**src/rtl/adder_tb_pkg.sv**
```systemverilog
// Shared types and LFSR helpers for the adder-harness vector sequencer.
// LFSR widths 3/5/7/9 cover operand widths 1..4.
package adder_tb_pkg;

    typedef enum logic [1:0] {IDLE, DRIVE, DONE} state_e;

    // Tap masks for maximal-length Fibonacci LFSRs; tap n is bit n-1.
    localparam logic [8:0] TapsVw3 = 9'b0_0000_0110;
    localparam logic [8:0] TapsVw5 = 9'b0_0001_0100;
    localparam logic [8:0] TapsVw7 = 9'b0_0110_0000;
    localparam logic [8:0] TapsVw9 = 9'b1_0001_0000;

    function automatic int unsigned vw(input int unsigned width);
        return 2 * width + 1;
    endfunction

    function automatic logic [8:0] lfsr_taps(input int unsigned w);
        case (w)
            3:       return TapsVw3;
            5:       return TapsVw5;
            7:       return TapsVw7;
            default: return TapsVw9;
        endcase
    endfunction

    function automatic logic [8:0] lfsr_next(input logic [8:0] vec, input int unsigned w);
        logic [8:0] mask;
        logic       fb;
        mask = 9'h1ff >> (9 - w);
        fb   = ^(vec & lfsr_taps(w));
        return {vec[7:0], fb} & mask;
    endfunction

endpackage

```
**src/rtl/vec_lfsr.sv**
```systemverilog
// VW-bit Fibonacci LFSR step register with zero-load, seed-load and step enables.
module vec_lfsr
    import adder_tb_pkg::*;
#(
    parameter int unsigned VW = 5
) (
    input  logic          clk_i,
    input  logic          rst_ni,
    input  logic          load_zero_i,
    input  logic          load_seed_i,
    input  logic          step_i,
    output logic [VW-1:0] vec_o
);

    logic [VW-1:0] vec_q, vec_d;
    logic [8:0]    step_val;

    always_comb begin
        step_val = lfsr_next(9'(vec_q), VW);
        vec_d    = vec_q;
        if (load_zero_i) begin
            vec_d = '0;
        end else if (load_seed_i) begin
            vec_d = VW'(1);
        end else if (step_i) begin
            vec_d = VW'(step_val);
        end
    end

    always_ff @(posedge clk_i or negedge rst_ni) begin
        if (!rst_ni) begin
            vec_q <= '0;
        end else begin
            vec_q <= vec_d;
        end
    end

    assign vec_o = vec_q;

endmodule

```
**src/rtl/adder_vector_sequencer.sv**
```systemverilog
// Clocked stimulus source for the 2-bit adder harness: walks every {a,b,cin}
// vector in ascending or LFSR order, holding each for SETTLE cycles.
module adder_vector_sequencer
    import adder_tb_pkg::*;
#(
    parameter int unsigned  WIDTH  = 2,
    parameter int unsigned  SETTLE = 2,
    localparam int unsigned VW     = vw(WIDTH)
) (
    input  logic             clk,
    input  logic             rst_n,
    input  logic             start,
    input  logic             pause,
    input  logic             mode_rand,
    output logic [WIDTH-1:0] a,
    output logic [WIDTH-1:0] b,
    output logic             cin,
    output logic             vec_valid,
    output logic [VW-1:0]    vec_index,
    output logic             busy,
    output logic             done
);

    localparam int unsigned   CW       = (SETTLE > 1) ? $clog2(SETTLE) : 1;
    localparam logic [CW-1:0] HoldLast = CW'(SETTLE - 1);
    localparam logic [VW-1:0] IdxLast  = '1;

    state_e        state_q, state_d;
    logic [VW-1:0] vec_index_q, vec_index_d;
    logic [CW-1:0] hold_cnt_q, hold_cnt_d;
    logic          mode_q, mode_d;
    logic          load_zero, load_seed, step;
    logic          last_hold;
    logic [VW-1:0] lfsr_vec, vec_cur;

    vec_lfsr #(
        .VW (VW)
    ) u_vec_lfsr (
        .clk_i       (clk),
        .rst_ni      (rst_n),
        .load_zero_i (load_zero),
        .load_seed_i (load_seed),
        .step_i      (step),
        .vec_o       (lfsr_vec)
    );

    assign last_hold = (hold_cnt_q == HoldLast);

    always_comb begin
        state_d     = state_q;
        vec_index_d = vec_index_q;
        hold_cnt_d  = hold_cnt_q;
        mode_d      = mode_q;
        load_zero   = 1'b0;
        load_seed   = 1'b0;
        step        = 1'b0;
        unique case (state_q)
            IDLE, DONE: begin
                if (start) begin
                    state_d     = DRIVE;
                    vec_index_d = '0;
                    hold_cnt_d  = '0;
                    mode_d      = mode_rand;
                    load_zero   = 1'b1;
                end
            end
            DRIVE: begin
                if (!pause) begin
                    if (last_hold) begin
                        hold_cnt_d = '0;
                        if (vec_index_q == IdxLast) begin
                            state_d = DONE;
                        end else begin
                            vec_index_d = vec_index_q + VW'(1);
                            // Index 0 is the all-zero vector; the LFSR proper starts at the seed.
                            if (vec_index_q == '0) begin
                                load_seed = 1'b1;
                            end else begin
                                step = 1'b1;
                            end
                        end
                    end else begin
                        hold_cnt_d = hold_cnt_q + CW'(1);
                    end
                end
            end
            default: state_d = IDLE;
        endcase
    end

    always_ff @(posedge clk or negedge rst_n) begin
        if (!rst_n) begin
            state_q     <= IDLE;
            vec_index_q <= '0;
            hold_cnt_q  <= '0;
            mode_q      <= 1'b0;
        end else begin
            state_q     <= state_d;
            vec_index_q <= vec_index_d;
            hold_cnt_q  <= hold_cnt_d;
            mode_q      <= mode_d;
        end
    end

    always_comb begin
        vec_cur = mode_q ? lfsr_vec : vec_index_q;
        if (state_q != DRIVE) begin
            vec_cur = '0;
        end
    end

    assign a         = vec_cur[VW-1 -: WIDTH];
    assign b         = vec_cur[WIDTH:1];
    assign cin       = vec_cur[0];
    assign busy      = (state_q == DRIVE);
    assign done      = (state_q == DONE);
    assign vec_index = vec_index_q;
    assign vec_valid = busy && !pause && last_hold;

endmodule

```
**config.mk**
```make
export PLATFORM = asap7
export DESIGN_NAME = adder_vector_sequencer
export DESIGN_NICKNAME = d
export VERILOG_FILES = /design/src/rtl/adder_tb_pkg.sv /design/src/rtl/vec_lfsr.sv /design/src/rtl/adder_vector_sequencer.sv
export SDC_FILE = /design/constraint.sdc
export NUM_CORES = 1
export LEC_CHECK = 0
export CORE_ASPECT_RATIO = 1.2
export CORE_UTILIZATION = 60
export CORNER = TC
export DETAILED_ROUTE_END_ITERATION = 10
export DONT_BUFFER_PORTS = 1
export GPL_ROUTABILITY_DRIVEN = 0
export HOLD_SLACK_MARGIN = 5.0
export PLACE_DENSITY = 0.78
export SYNTH_ARGS = -nofsm -noshare
export SYNTH_HDL_FRONTEND = slang
export SYNTH_SLANG_ARGS = --single-unit
```
**constraint.sdc**
```tcl
# times in ps, capacitances in fF
create_clock -name clk -period 290 [get_ports clk]
set_input_delay 14.5 -clock clk [delete_from_list [all_inputs] [get_ports clk]]
set_output_delay 14.5 -clock clk [all_outputs]
set_load 1 [all_outputs]
```
== After elaboration in Yosys (flattened, before gate mapping) ==
Cells that the tools add are included.

* Output and inout port bits: 13
* Bits of input ports: 5
* Bits in registers: 14
* Word-level logic and storage cells: 60

* Multiplexer cells: 31
* Add/sub/neg operators: 2
* Equality and inequality tests: 9
* Reduce and logical (&&, ||, !) cells: 13

{| class="wikitable"
|+ Operators by type and width
! kind !! count
|-
| $mux 5 || 9
|-
| $mux 1 || 15
|-
| $pmux 5 s2 || 1
|-
| $reduce_xor 9->1 || 1
|-
| $mux 2 || 4
|-
| $ne 2x1->1 const B || 3
|-
| $ne 2x2->1 const B || 3
|-
| $add 5x1->5 const B || 1
|-
| $eq 5x5->1 const B || 1
|-
| $logic_not 5->1 || 1
|-
| $reduce_and 5->1 || 1
|-
| $pmux 2 s2 || 1
|-
| $reduce_and 4->1 || 1
|-
| $reduce_and 3->1 || 1
|-
| $reduce_bool 3->1 || 1
|-
| $eq 2x1->1 const B || 1
|-
| $eq 2x2->1 const B || 1
|-
| $logic_and 1x1->1 || 2
|-
| $logic_not 2->1 || 1
|-
| $pmux 1 s2 || 1
|-
| $reduce_and 2->1 || 1
|-
| $reduce_bool 2->1 || 1
|-
| $reduce_or 2->1 || 1
|-
| $add 1x1->1 const B || 1
|-
| $logic_not 1->1 || 1
|}

== Depth between registers and ports, before layout ==
Gate-level depths: netlist of run 1.

* Depth in word-level cells: 9
* Mapped depth: 5
* Mapped depth without buffers: 4

== Cells and area by module ==
Synthesis of run 1 repeated with hierarchy kept, for this count alone.

* Cells, all modules: 110
* Area, all modules: 14.041 um^2

{| class="wikitable"
|+ Modules (own cells, without submodules)
! module !! sequential area each (um^2) !! instances !! area an instance (um^2) !! cells an instance
|-
| adder_vector_sequencer || 3.412 || 1 || 10.279 || 83
|-
| vec_lfsr || 1.895 || 1 || 3.762 || 27
|}

== Worst setup path before layout of run 1 ==
OpenSTA, ideal clock, no wires.

* Path kind: reg-to-reg
* Start point: register vec_index_q[1] (netlist: vec_index[1])
* End point: register vec_index_q[1] (netlist: vec_index[1])
* Buffers on the path: 0
* Library setup time: 20.6 ps
* Arrival time: 222.6 ps
* Required time: 269.4 ps
* Clock period less this slack: 243.2 ps
* Stages on the path, launching flop included: 5
* Slack: 46.8 ps
* Cells stage by stage: DFFASRHQNx1 OR5x1 AND4x2 NOR2x2 AO221x2

* Longest elaborated chain between the ends: 5
* Elaborated cells between the ends (all ways): 8
* Classes of those cells: 1 x add/sub; 2 x eq/ne; 4 x mux; 1 x reduce/logical

{| class="wikitable"
|+ Ends and longest elaborated chain
! element !! line !! text
|-
| start, declared || adder_vector_sequencer.sv:29 || <nowiki>logic [VW-1:0] vec_index_q, vec_index_d;</nowiki>
|-
| start signal, assigned || adder_vector_sequencer.sv:99 || <nowiki>vec_index_q <= vec_index_d;</nowiki>
|-
| $add 5x1->5 || adder_vector_sequencer.sv:74 || <nowiki>vec_index_d = vec_index_q + VW'(1);</nowiki>
|-
| $mux 5 || adder_vector_sequencer.sv:71 || <nowiki>if (vec_index_q == IdxLast) begin</nowiki>
|-
| $mux 5 || adder_vector_sequencer.sv:69 || <nowiki>if (last_hold) begin</nowiki>
|-
| $mux 5 || adder_vector_sequencer.sv:68 || <nowiki>if (!pause) begin</nowiki>
|-
| $pmux 5 s2 || adder_vector_sequencer.sv:57 || <nowiki>unique case (state_q)</nowiki>
|}

Parallel ways exist; a longest one is shown, timed or not. The select of a mux whose other input is x is not followed.
A chain may end at the register's enable or synchronous reset.

== Worst setup path after layout of run 1 ==
* Start point: register vec_index_q[3] (netlist: vec_index[3])
* End point: register vec_index_q[3] (netlist: vec_index[3])

The elaborated chain is that of the path after synthesis.

==> results of run 1 <==
==> stage by stage <==
stage | instance area [um2] | hold slack [ps] | setup WS, ps | cells | utilization [%]
global placement | 14.2 | -6.45 | 44.7 | 144 | 71.3
detailed placement | 14.2 | -6.45 | 41.2 | 144 | 71.3
CTS | 15.4 | 5.39 | 39.8 | 159 | 77.3
finish | 15.4 | 5.74 | 35.1 | 159 | 77.3
global route | 15.4 | 5.03 | 31.5 | 159 | 77.3
floorplan | 13.0 | -6.66 | 46.8 | 106 | -
==> cell type report <==
type	count	area, um2	area share, %
Tie cell	14	0.612	3.97
Multi-Input combinational cell	60	6.21	40.3
Clock buffer	4	0.394	2.55
Tap cell	36	1.05	6.81
Timing Repair Buffer	15	1.15	7.47
Inverter	16	0.700	4.54
Sequential cell	14	5.31	34.4
==> repair_timing <==
item                      in CTS  in global routing
hold endpoints to repair      18                  0
setup buffers                  0                  0
hold buffers                  11                  0
==> per-layer routing <==
layer	up-vias	global-route usage (%)	part of all wire [%]
M7	-	0	0
M6	0	0	0
M5	0	2.48	2.7
M4	10	3.20	13
M3	80	15.8	51
M2	546	16.7	34
M1	371	-	-
==> cells in the mapped netlist <==
master       number  share of area (%)
NOR2x2            1                1.2
TIEHIx1           1               0.35
BUFx6f            1                1.2
INVx1            16                5.6
DFFASRHQNx1      14                 43
XNOR2x2           1                1.3
AO32x2            1                1.1
AND3x1            3                2.1
OAI21x1           3                2.8
AND2x4            1                1.2
OA211x2           9                8.4
AND4x1            1               0.82
AND2x2            3                2.1
AOI21x1           1               0.93
OA21x2            5                4.1
NAND2x1           7                4.9
AND4x2            1               0.93
BUFx2             1               0.58
AO221x2           2                2.6
OR5x1             2                1.9
OR4x1             2                1.6
OR3x1            10                7.0
NOR2x1            4                2.8
AO21x1            3                2.1
==> cell families after synthesis <==
| kind of cell | after synthesis |
|---|---|
| other cells | 1 |
| flops | 14 |
| simple gates | 35 |
| xor+xnor | 1 |
| compound gates | 24 |
| buf+inv | 18 |
==> layout by cell type, fill, tap and decap left out, types with 2 or more instances in the layout <==
| master | synthesis | routed |
|---|---|---|
| AND2x2 | 3 | 3 |
| AND3x1 | 3 | 3 |
| AO21x1 | 3 | 3 |
| AO221x2 | 2 | 2 |
| BUFx2 | 1 | 14 |
| BUFx3 | 0 | 4 |
| DFFASRHQNx1 | 14 | 14 |
| INVx1 | 16 | 16 |
| NAND2x1 | 7 | 7 |
| NOR2x1 | 4 | 4 |
| OA211x2 | 9 | 9 |
| OA21x2 | 5 | 5 |
| OAI21x1 | 3 | 3 |
| OR3x1 | 10 | 10 |
| OR4x1 | 2 | 2 |
| OR5x1 | 2 | 2 |
| TIEHIx1 | 1 | 14 |
==> where the power goes <==
group	switching [mW]	leakage, nW	internal (mW)
Clock	0.0185	0.443	0.0221
Sequential	0.0244	2.41	0.0871
Combinational	0.0918	7.22	0.0959
Total	0.135	10.1	0.205
==> worst min-delay path: cells and delay by family <==
kind / cells / cell delay, ps
and+or+nand+nor: 1 / 25
buffers and inverters: 1 / 16
AOI/OAI and AO/OA: 1 / 10
==> flip-flops by register name, indices dropped and copies added (netlist names) <==
name,count
u_vec_lfsr.vec_o,5
mode_q,1
hold_cnt_q,1
state_q,2
vec_index,5
==> how the worst min path moves through the flow <==
stage	endpoint	cells after the start
final	vec_index[4]$_DFFE_PN0P_	3
after global routing	vec_index[4]$_DFFE_PN0P_	3
after detailed placement	vec_index[4]$_DFFE_PN0P_	0
after floorplan	hold_cnt_q$_DFFE_PN0P_	0
after global placement	mode_q$_DFFE_PN0P_	0
after CTS	vec_index[4]$_DFFE_PN0P_	3
==> flow_metrics.tcl, run 1 <==
set metrics [dict create \
    status "complete, no violations" \
    fillCellCount 112 \
    post-route-period-util_pct 87.9 \
    r2r-start "vec_index[3]$_DFFE_PN0P_" \
    hpwl_um 194 \
    worstHoldStart "start" \
    crit_chain "OR5x1 -> AND4x2 -> NOR2x2 -> AO221x2" \
    cpLargestDelayFamily "simple AND/OR/NAND/NOR gates" \
    p_leak_nw 10.1 \
    drive_gt1_share_pct 35.0 \
    numCtsBuffers 3 \
    grt_max_degree 15 \
    drc 0 \
    cp.required_ps 319 \
    fin_crit_ps 255 \
    worstSetupStartpointType "flop" \
    finalSetupViolCount 0 \
    path_buf_inv 0 \
    clk_root_buffer_cell "BUFx2" \
    worstSetupStartpoint "vec_index[3]$_DFFE_PN0P_" \
    slowest_delay_ps 78 \
    crit_type "flop to flop" \
    final-hold-violation-count 0 \
    via_per_inst 6.33 \
    die_y_um 7.00 \
    nNetsFinal 129 \
    finalWirelength_um 256 \
    rsz0062_at_grt "false" \
    initialDrtViolationCount 28 \
    wl_per_cell_um 1.61 \
    clk_latency_ps 43 \
    worstRegToRegCells 4 \
    reg2reg_to "vec_index[3]$_DFFE_PN0P_" \
    synth_compound_area_share_pct 22.0 \
    total_power_mw 0.340 \
    synth_comb_area_leader "simple AND/OR/NAND/NOR gates" \
    ctsResizeCount 0 \
    tightest_slew_ps 100 \
    synthXorXnorAreaFrac_pct 1.29 \
    track_usage_pct 7.79 \
    grt_pass1_vias 945 \
    skew_ps 3.64 \
    grt_first_pass_wirelength_um 408 \
    num_vias 1007 \
    synth-seq-area-share_pct 42.5 \
    cts.sinks 14 \
    fmax_ghz 3.92 \
    fin_tns_setup_ps 0 \
    arrival_ps 284 \
    ys_seq_elements 14 \
    hold_class "primary input to flop" \
    synth_cell_types 24 \
    cp-end-kind "flop" \
    clock_path_buffers 2 \
    wl_m4_um 33 \
    ys_warn_count 1 \
    core_area_um2 19.9 \
    yosys.area_share.simple_pct 26.5 \
    h-tree-depth 1 \
    p_per_area_nw_per_um2 22000 \
    port_buffers 0 \
    endpoint "vec_index[3]$_DFFE_PN0P_" \
    grt_overflow 0 \
    std_cell_rows 18 \
    dr.pass1.iters 2 \
    ant_nets 0 \
    rrSetupSlack_ps 35 \
    cp_max_fo 9 \
    relSlewSlack_pct 68.7 \
    slowest_stage "DFFASRHQNx1" \
    dieArea_um2 43.1 \
    cap_violations 0 \
    m2_length_um 86 \
    cts_tree "done" \
    initial_core_util_pct 62.6 \
    dr_wl_m3_um 130 \
    diodes 0 \
    die_x_um 6.16 \
    synthAdderAreaFrac_pct 0 \
    io_pins 18 \
    synthCells 93 \
    clk_pin_slew_ps 27 \
    crit_cells 4 \
    postSynthAreaPerCell_um2 0.134 \
    syn_area_um2 12.5 \
    peakVddDrop_uv 6870 \
    finalMaxSlewViolations 0 \
    syn2layout_area_growth_pct 23.6 \
]
Power figures use the tool's default switching activity.
==> run 2, diff against run 1 <==
Settings changed: SYNTH_HIERARCHICAL from default to 1, SYNTH_MINIMUM_KEEP_SIZE from default to 0.
==> run 2 against run 1 <==
  * Critical path depth grew 3
  * Via count grew 4.8%
  * Register-to-register slack lost 22 ps
  * Cell area grew 7.4%
  * Routed wire length grew 5.9%
  * Largest power group unchanged
  * Flip-flop and latch count is the same
  * Synthesized cell count grew 18%
  * Combinational power is essentially flat
  * Sequential power is essentially flat
  * Global-route usage shrank 0.079 points
  * Core utilization shrank 3.5 points
  * Clock power shrank 31%
==> flow_metrics.tcl, run 2 <==
set metrics [dict create \
    total_power_mw 0.329 \
    grt_pass1_vias 1021 \
    endpoint "u_vec_lfsr/vec_o[3]$_DFFE_PN0P_" \
    cts.sinks 14 \
    ys_seq_elements 14 \
    io_pins 18 \
    std_cell_rows 19 \
    synth_cell_types 34 \
    timing.final.ws_setup_ps 13.2 \
    worstRegToRegCells 7 \
    rrSetupSlack_ps 13 \
    cts_tree "done" \
    reg2reg_to "u_vec_lfsr/vec_o[3]$_DFFE_PN0P_" \
    clk_latency_ps 42 \
    diodes 0 \
    h-tree-depth 1 \
    wl_m4_um 26 \
    async_flop_share_pct 100 \
    syn_area_um2 14.0 \
    clk_root_buffer_cell "BUFx2" \
    fin_crit_ps 277 \
    initial_core_util_pct 62.6 \
    via_per_inst 6.06 \
    place_ws_ps 19.3 \
    cts_post_setup_buffers_inserted 0 \
    grt_first_pass_wirelength_um 445 \
    hpwl_um 209 \
    peakVddDrop_uv 6710 \
    fin_area_um2 16.6 \
    fin_tns_setup_ps 0 \
    relSlewSlack_pct 78.7 \
    finalSetupViolCount 0 \
    track_usage_pct 7.71 \
    postSynthAreaPerCell_um2 0.128 \
    r2r-start "hold_cnt_q$_DFFE_PN0P_" \
    placed_cell_area_um2 15.7 \
    ant_nets 0 \
    fillCellCount 121 \
    arrival_ps 313 \
    port_buffers 0 \
    final_cell_mix "INVx1 (18), DFFASRHQNx1 (14), TIEHIx1 (14), AND2x2 (12), BUFx2 (12)" \
    final-hold-violation-count 0 \
    die_y_um 7.30 \
    clock_path_buffers 2 \
    wl_per_cell_um 1.56 \
    utilization_pct 73.8 \
    dieArea_um2 46.8 \
    yosysMostFrequentCell "INVx1" \
    cp.required_ps 326 \
    yosys.area.top_type "DFFASRHQNx1" \
    die_x_um 6.42 \
    tightest_slew_ps 68.1 \
    dr_wl_m3_um 153 \
    crit_type "flop to flop" \
    finalWirelength_um 271 \
    cap_violations 0 \
    skew_ps 2.92 \
    core_area_um2 22.4 \
    dr.pass1.iters 2 \
    num_vias 1055 \
    finalMaxSlewViolations 0 \
    synth_top_area_share_pct 37.8 \
    post-route-period-util_pct 95.5 \
    initialDrtViolationCount 23 \
    nNetsFinal 143 \
    numCtsBuffers 3 \
    p_per_area_nw_per_um2 19800 \
    drive_gt1_share_pct 35.3 \
    status "complete, no violations" \
    cp-end-kind "flop" \
    synth-seq-area-share_pct 37.8 \
    rsz0062_at_grt "false" \
    drc 0 \
    fmax_ghz 3.61 \
    final_common_cell "INVx1" \
    yosys-top-cells-count "INVx1 (18), DFFASRHQNx1 (14), AND2x2 (12), AO21x1 (8), NAND2x1 (6)" \
    grt_max_degree 15 \
    grt_overflow 0 \
    synthTopCellsByArea "DFFASRHQNx1 (38%), AND2x2 (7.5%), INVx1 (5.6%)" \
    multiInputGateArea_um2 7.04 \
    m2_length_um 81 \
    hold_class "primary input to flop" \
    p_leak_nw 11.1 \
    clk_pin_slew_ps 24 \
    regArea_um2 5.31 \
    synthCells 110 \
    worstSetupStartpointType "flop" \
    worstSetupStartpoint "hold_cnt_q$_DFFE_PN0P_" \
    ys.flop_type "DFFASRHQNx1" \
    ys_warn_count 33 \
    cp_max_fo 8 \
    syn2layout_area_growth_pct 18.0 \
]
## run 2: through the flow
stage          hold WS, ps  cells
2_1_floorplan        -6.66    122
3_3_place_gp         -6.43    162
3_5_place_dp         -6.47    162
4_1_cts               6.23    174
5_1_grt               10.5    174
6_report              10.4    174
## run 2: how the worst min path moves through the flow
stage,depth (start not counted),to,slack [ps],start
global route,3,mode_q$_DFFE_PN0P_,11,mode_rand
detailed placement,0,u_vec_lfsr/vec_o[0]$_DFFE_PN0P_,-6,rst_n
CTS,3,mode_q$_DFFE_PN0P_,6,mode_rand
global placement,0,mode_q$_DFFE_PN0P_,-6,rst_n
floorplan,0,hold_cnt_q$_DFFE_PN0P_,-7,rst_n
finish,3,mode_q$_DFFE_PN0P_,10,mode_rand
## run 2: layout make-up
cell class,count,share of cell area [%]
multi-input combinational,68,42.5
sequential,14,32.0
timing repair buffer,17,8.19
tap,38,6.69
inverter,20,5.55
tie,14,3.70
clock buffer,3,1.32
## run 2: kinds of logic after synthesis
kind of cell,synth area share (%)
AND/OR/NAND/NOR,29.7
buffers and inverters,11.4
AO/OA/AOI/OAI,19.2
flip-flops,37.8
other,0.623
XOR/XNOR,1.25
## run 2: repair_timing
action | in CTS | in global routing
hold endpoints to repair | 19 | 0
hold buffers | 9 | 0
gates resized for setup | 0 | 0
## run 2: worst max-delay path: stages, from the launching register on
cell and delay (ps):
DFFASRHQNx1 64, OR2x2 34, OR3x1 39, INVx3 10
AND3x1 47, BUFx3 31, NAND2x1 8, OA211x2 37
## run 2: metal layers
| layer | vias to the layer above | share of wire [%] | global-route usage, % |
|---|---|---|---|
| M1 | 403 | - | - |
| M2 | 563 | 30 | 13.3 |
| M3 | 74 | 56 | 18.9 |
| M4 | 15 | 9.6 | 2.24 |
| M5 | 0 | 3.7 | 2.73 |
| M6 | 0 | 0 | 0 |
| M7 | - | 0 | 0 |
## run 2: report_power, final
group,internal (mW),leakage (nW),switching [mW]
combinational,0.100,8.57,0.0909
sequential,0.0841,2.37,0.0256
clock,0.0107,0.205,0.0173
==> run 3, diff against run 2 <==
Settings changed: ABC_AREA from default to 1.
==> run 3 against run 2 <==
  * Cell count increased by 8.0%
  * Largest power group unchanged
  * Worst setup slack gained 11 ps
  * Die area rose by 6.7%
  * Maximum frequency grew 4.2%
  * Register-to-register slack gained 11 ps
  * Global-route usage down 0.22 points
  * Critical path depth up 2
  * Via count up 1.6%
  * Clock-buffer cell count increased by 1
  * Non-clock buffer count rose by 1
  * Synthesized cell count up 6.4%
  * Sequential share of layout area is 3.1 points lower
==> flow_metrics.tcl, run 3 <==
set metrics [dict create \
    hpwl_um 219 \
    ys.flop_type "DFFASRHQNx1" \
    peakVddDrop_uv 8250 \
    cts_tree "done" \
    worstHoldStart "start" \
    synth_compound_area_share_pct 27.0 \
    skew_ps 3.01 \
    nNetsFinal 154 \
    clk_pin_slew_ps 27 \
    crit_type "flop to flop" \
    worstSetupStartpoint "state_q[1]$_DFFE_PN0P_" \
    die_x_um 6.62 \
    yosys.area.top_type "DFFASRHQNx1" \
    clk_root_buffer_cell "BUFx2" \
    grt_overflow 0 \
    p_leak_nw 12.8 \
    finalMaxSlewViolations 0 \
    grt_first_pass_wirelength_um 466 \
    relSlewSlack_pct 80.2 \
    tightest_slew_ps 63.2 \
    postSynthAreaPerCell_um2 0.131 \
    clk_latency_ps 43 \
    synthAdderAreaFrac_pct 0 \
    hold_path_depth 4 \
    syn2layout_area_growth_pct 19.3 \
    dr.pass1.iters 2 \
    dieArea_um2 50.0 \
    synth_top_area_share_pct 34.5 \
    finalSetupViolCount 0 \
    cp_max_fo 8 \
    worstRegToRegCells 9 \
    final_cell_mix "INVx1 (16), BUFx2 (14), DFFASRHQNx1 (14), TIEHIx1 (14), NOR2x1 (12)" \
    num_vias 1072 \
    yosysMostFrequentCell "INVx1" \
    port_buffers 0 \
    ys_warn_count 33 \
    final_common_cell "INVx1" \
    grt_use_m2_pct 15.0 \
    core_area_um2 24.8 \
    h-tree-depth 1 \
    worstSetupStartpointType "flop" \
    grt_pass1_vias 1058 \
    yosys.area_share.simple_pct 25.9 \
    cp.required_ps 315 \
    grt_max_degree 15 \
    async_flop_share_pct 100 \
    finalWirelength_um 277 \
    cts.sinks 14 \
    track_usage_pct 7.49 \
    hold_class "primary input to flop" \
    final_cell_count_no_fill 188 \
    synthXorXnorAreaFrac_pct 0 \
    dp.cells 173 \
    wl_per_cell_um 1.47 \
    synthCells 117 \
    total_power_mw 0.339 \
    synth-seq-area-share_pct 34.5 \
    use_m4_pct 2.77 \
    ant_nets 0 \
    rrSetupSlack_ps 24 \
    cts_post_setup_buffers_inserted 0 \
    p_per_area_nw_per_um2 18500 \
    cap_violations 0 \
    status "complete, no violations" \
    arrival_ps 290 \
    ys_seq_elements 14 \
    grt.busiest_layer "M3" \
    hold-path-endpoint "state_q[1]$_DFFE_PN0P_" \
    syn_area_um2 15.4 \
    clock_path_buffers 2 \
    via_per_inst 5.70 \
    use_m3_pct 16.2 \
    cp-end-kind "flop" \
    die_y_um 7.55 \
    fin_tns_setup_ps 0 \
    yosys-top-cells-count "INVx1 (16), DFFASRHQNx1 (14), NOR2x1 (12), OA21x2 (11), NAND2x1 (9)" \
    fmax_ghz 3.77 \
    synthTopCellsByArea "DFFASRHQNx1 (35%), OA21x2 (7.3%), NOR2x1 (6.8%)" \
    post-route-period-util_pct 91.6 \
    diodes 0 \
    numCtsBuffers 3 \
    fin_crit_ps 266 \
    synth_cell_types 25 \
    r2r-start "state_q[1]$_DFFE_PN0P_" \
    std_cell_rows 20 \
    initial_core_util_pct 62.1 \
    drc 0 \
    final-hold-violation-count 0 \
    synth_comb_area_leader "compound AO/OA/AOI/OAI gates" \
    io_pins 18 \
    rsz0062_at_grt "false" \
    drive_gt1_share_pct 36.5 \
    reg2reg_to "u_vec_lfsr/vec_o[1]$_DFFE_PN0P_" \
    initialDrtViolationCount 16 \
]
[run 3: cell types whose count changed after synthesis, sizes merged, moves of 5 or more]
| cell | change |
|---|---|
| AND2 | -9 |
| INV | +5 |
| NAND2 | +8 |
| NOR2 | +11 |
| OA21 | +10 |
| OA211 | -5 |
| OAI21 | +7 |
| OR3 | -6 |
[run 3: power by group]
part	switching, mW	internal, mW	leakage (nW)
clock network	0.0195	0.0221	0.443
logic	0.117	0.0855	10.2
registers	0.0233	0.0719	2.20
[run 3: how the worst max path moves through the flow]
stage,endpoint,slack (ps),cells after the start
4_1_cts,u_vec_lfsr/vec_o[4]$_DFFE_PN0P_,26,9
6_report,u_vec_lfsr/vec_o[1]$_DFFE_PN0P_,24,9
5_1_grt,u_vec_lfsr/vec_o[4]$_DFFE_PN0P_,15,9
2_1_floorplan,u_vec_lfsr/vec_o[0]$_DFFE_PN0P_,16,9
3_3_place_gp,u_vec_lfsr/vec_o[1]$_DFFE_PN0P_,27,9
3_5_place_dp,u_vec_lfsr/vec_o[4]$_DFFE_PN0P_,25,9
[run 3: area by class of cell]
type	instances	area [um2]
clock buffers	4	0.394
fillers	143	6.43
repair buffers	18	1.41
multi-input cells	73	8.14
flip-flops and latches	14	5.31
well taps	40	1.17
tie cells	14	0.612
inverters	25	1.33
[run 3: timing repair]
item	in CTS	in global routing
endpoints found under the setup margin	0	0
hold buffers	11	0
gates resized for setup	0	0
endpoints found under the hold margin	19	0
[run 3: through the flow]
stage | hold WS [ps] | util, % | instance area (um2) | setup slack, ps
after global placement | -6.43 | 69.2 | 17.2 | 26.6
after global routing | 5.36 | 74.1 | 18.4 | 15.4
after detailed placement | -6.40 | 69.2 | 17.2 | 24.8
after CTS | 7.01 | 74.1 | 18.4 | 25.8
after floorplan | -6.66 | - | 15.9 | 15.9
final | 6.17 | 74.1 | 18.4 | 24.4
[run 3: routing by layer]
metal | wire [um] | share of wire (%) | vias to the layer above
M3 | 140 | 51 | 61
M2 | 92 | 33 | 581
M6 | 0 | 0 | 0
M4 | 36 | 13 | 12
M7 | 0 | 0 | -
M5 | 7 | 2.5 | 0
M1 | - | - | 418
[run 3: kinds of logic (layout without fill, tap and decap cells)]
group,after synthesis,after routing
buffers and inverters,28,47
DFF,14,14
other,2,14
and+or+nand+nor,38,38
AOI/OAI and AO/OA,35,35
[run 3: worst max-delay path, stage by stage (launching register included)]
cell and delay (ps):
DFFASRHQNx1 79, INVx4 15, NOR2x2 15, NAND2x2 14, AOI21x1 17, INVx1 12
NOR2x1 24, BUFx3 35, NOR2x1 17, AOI211x1 17
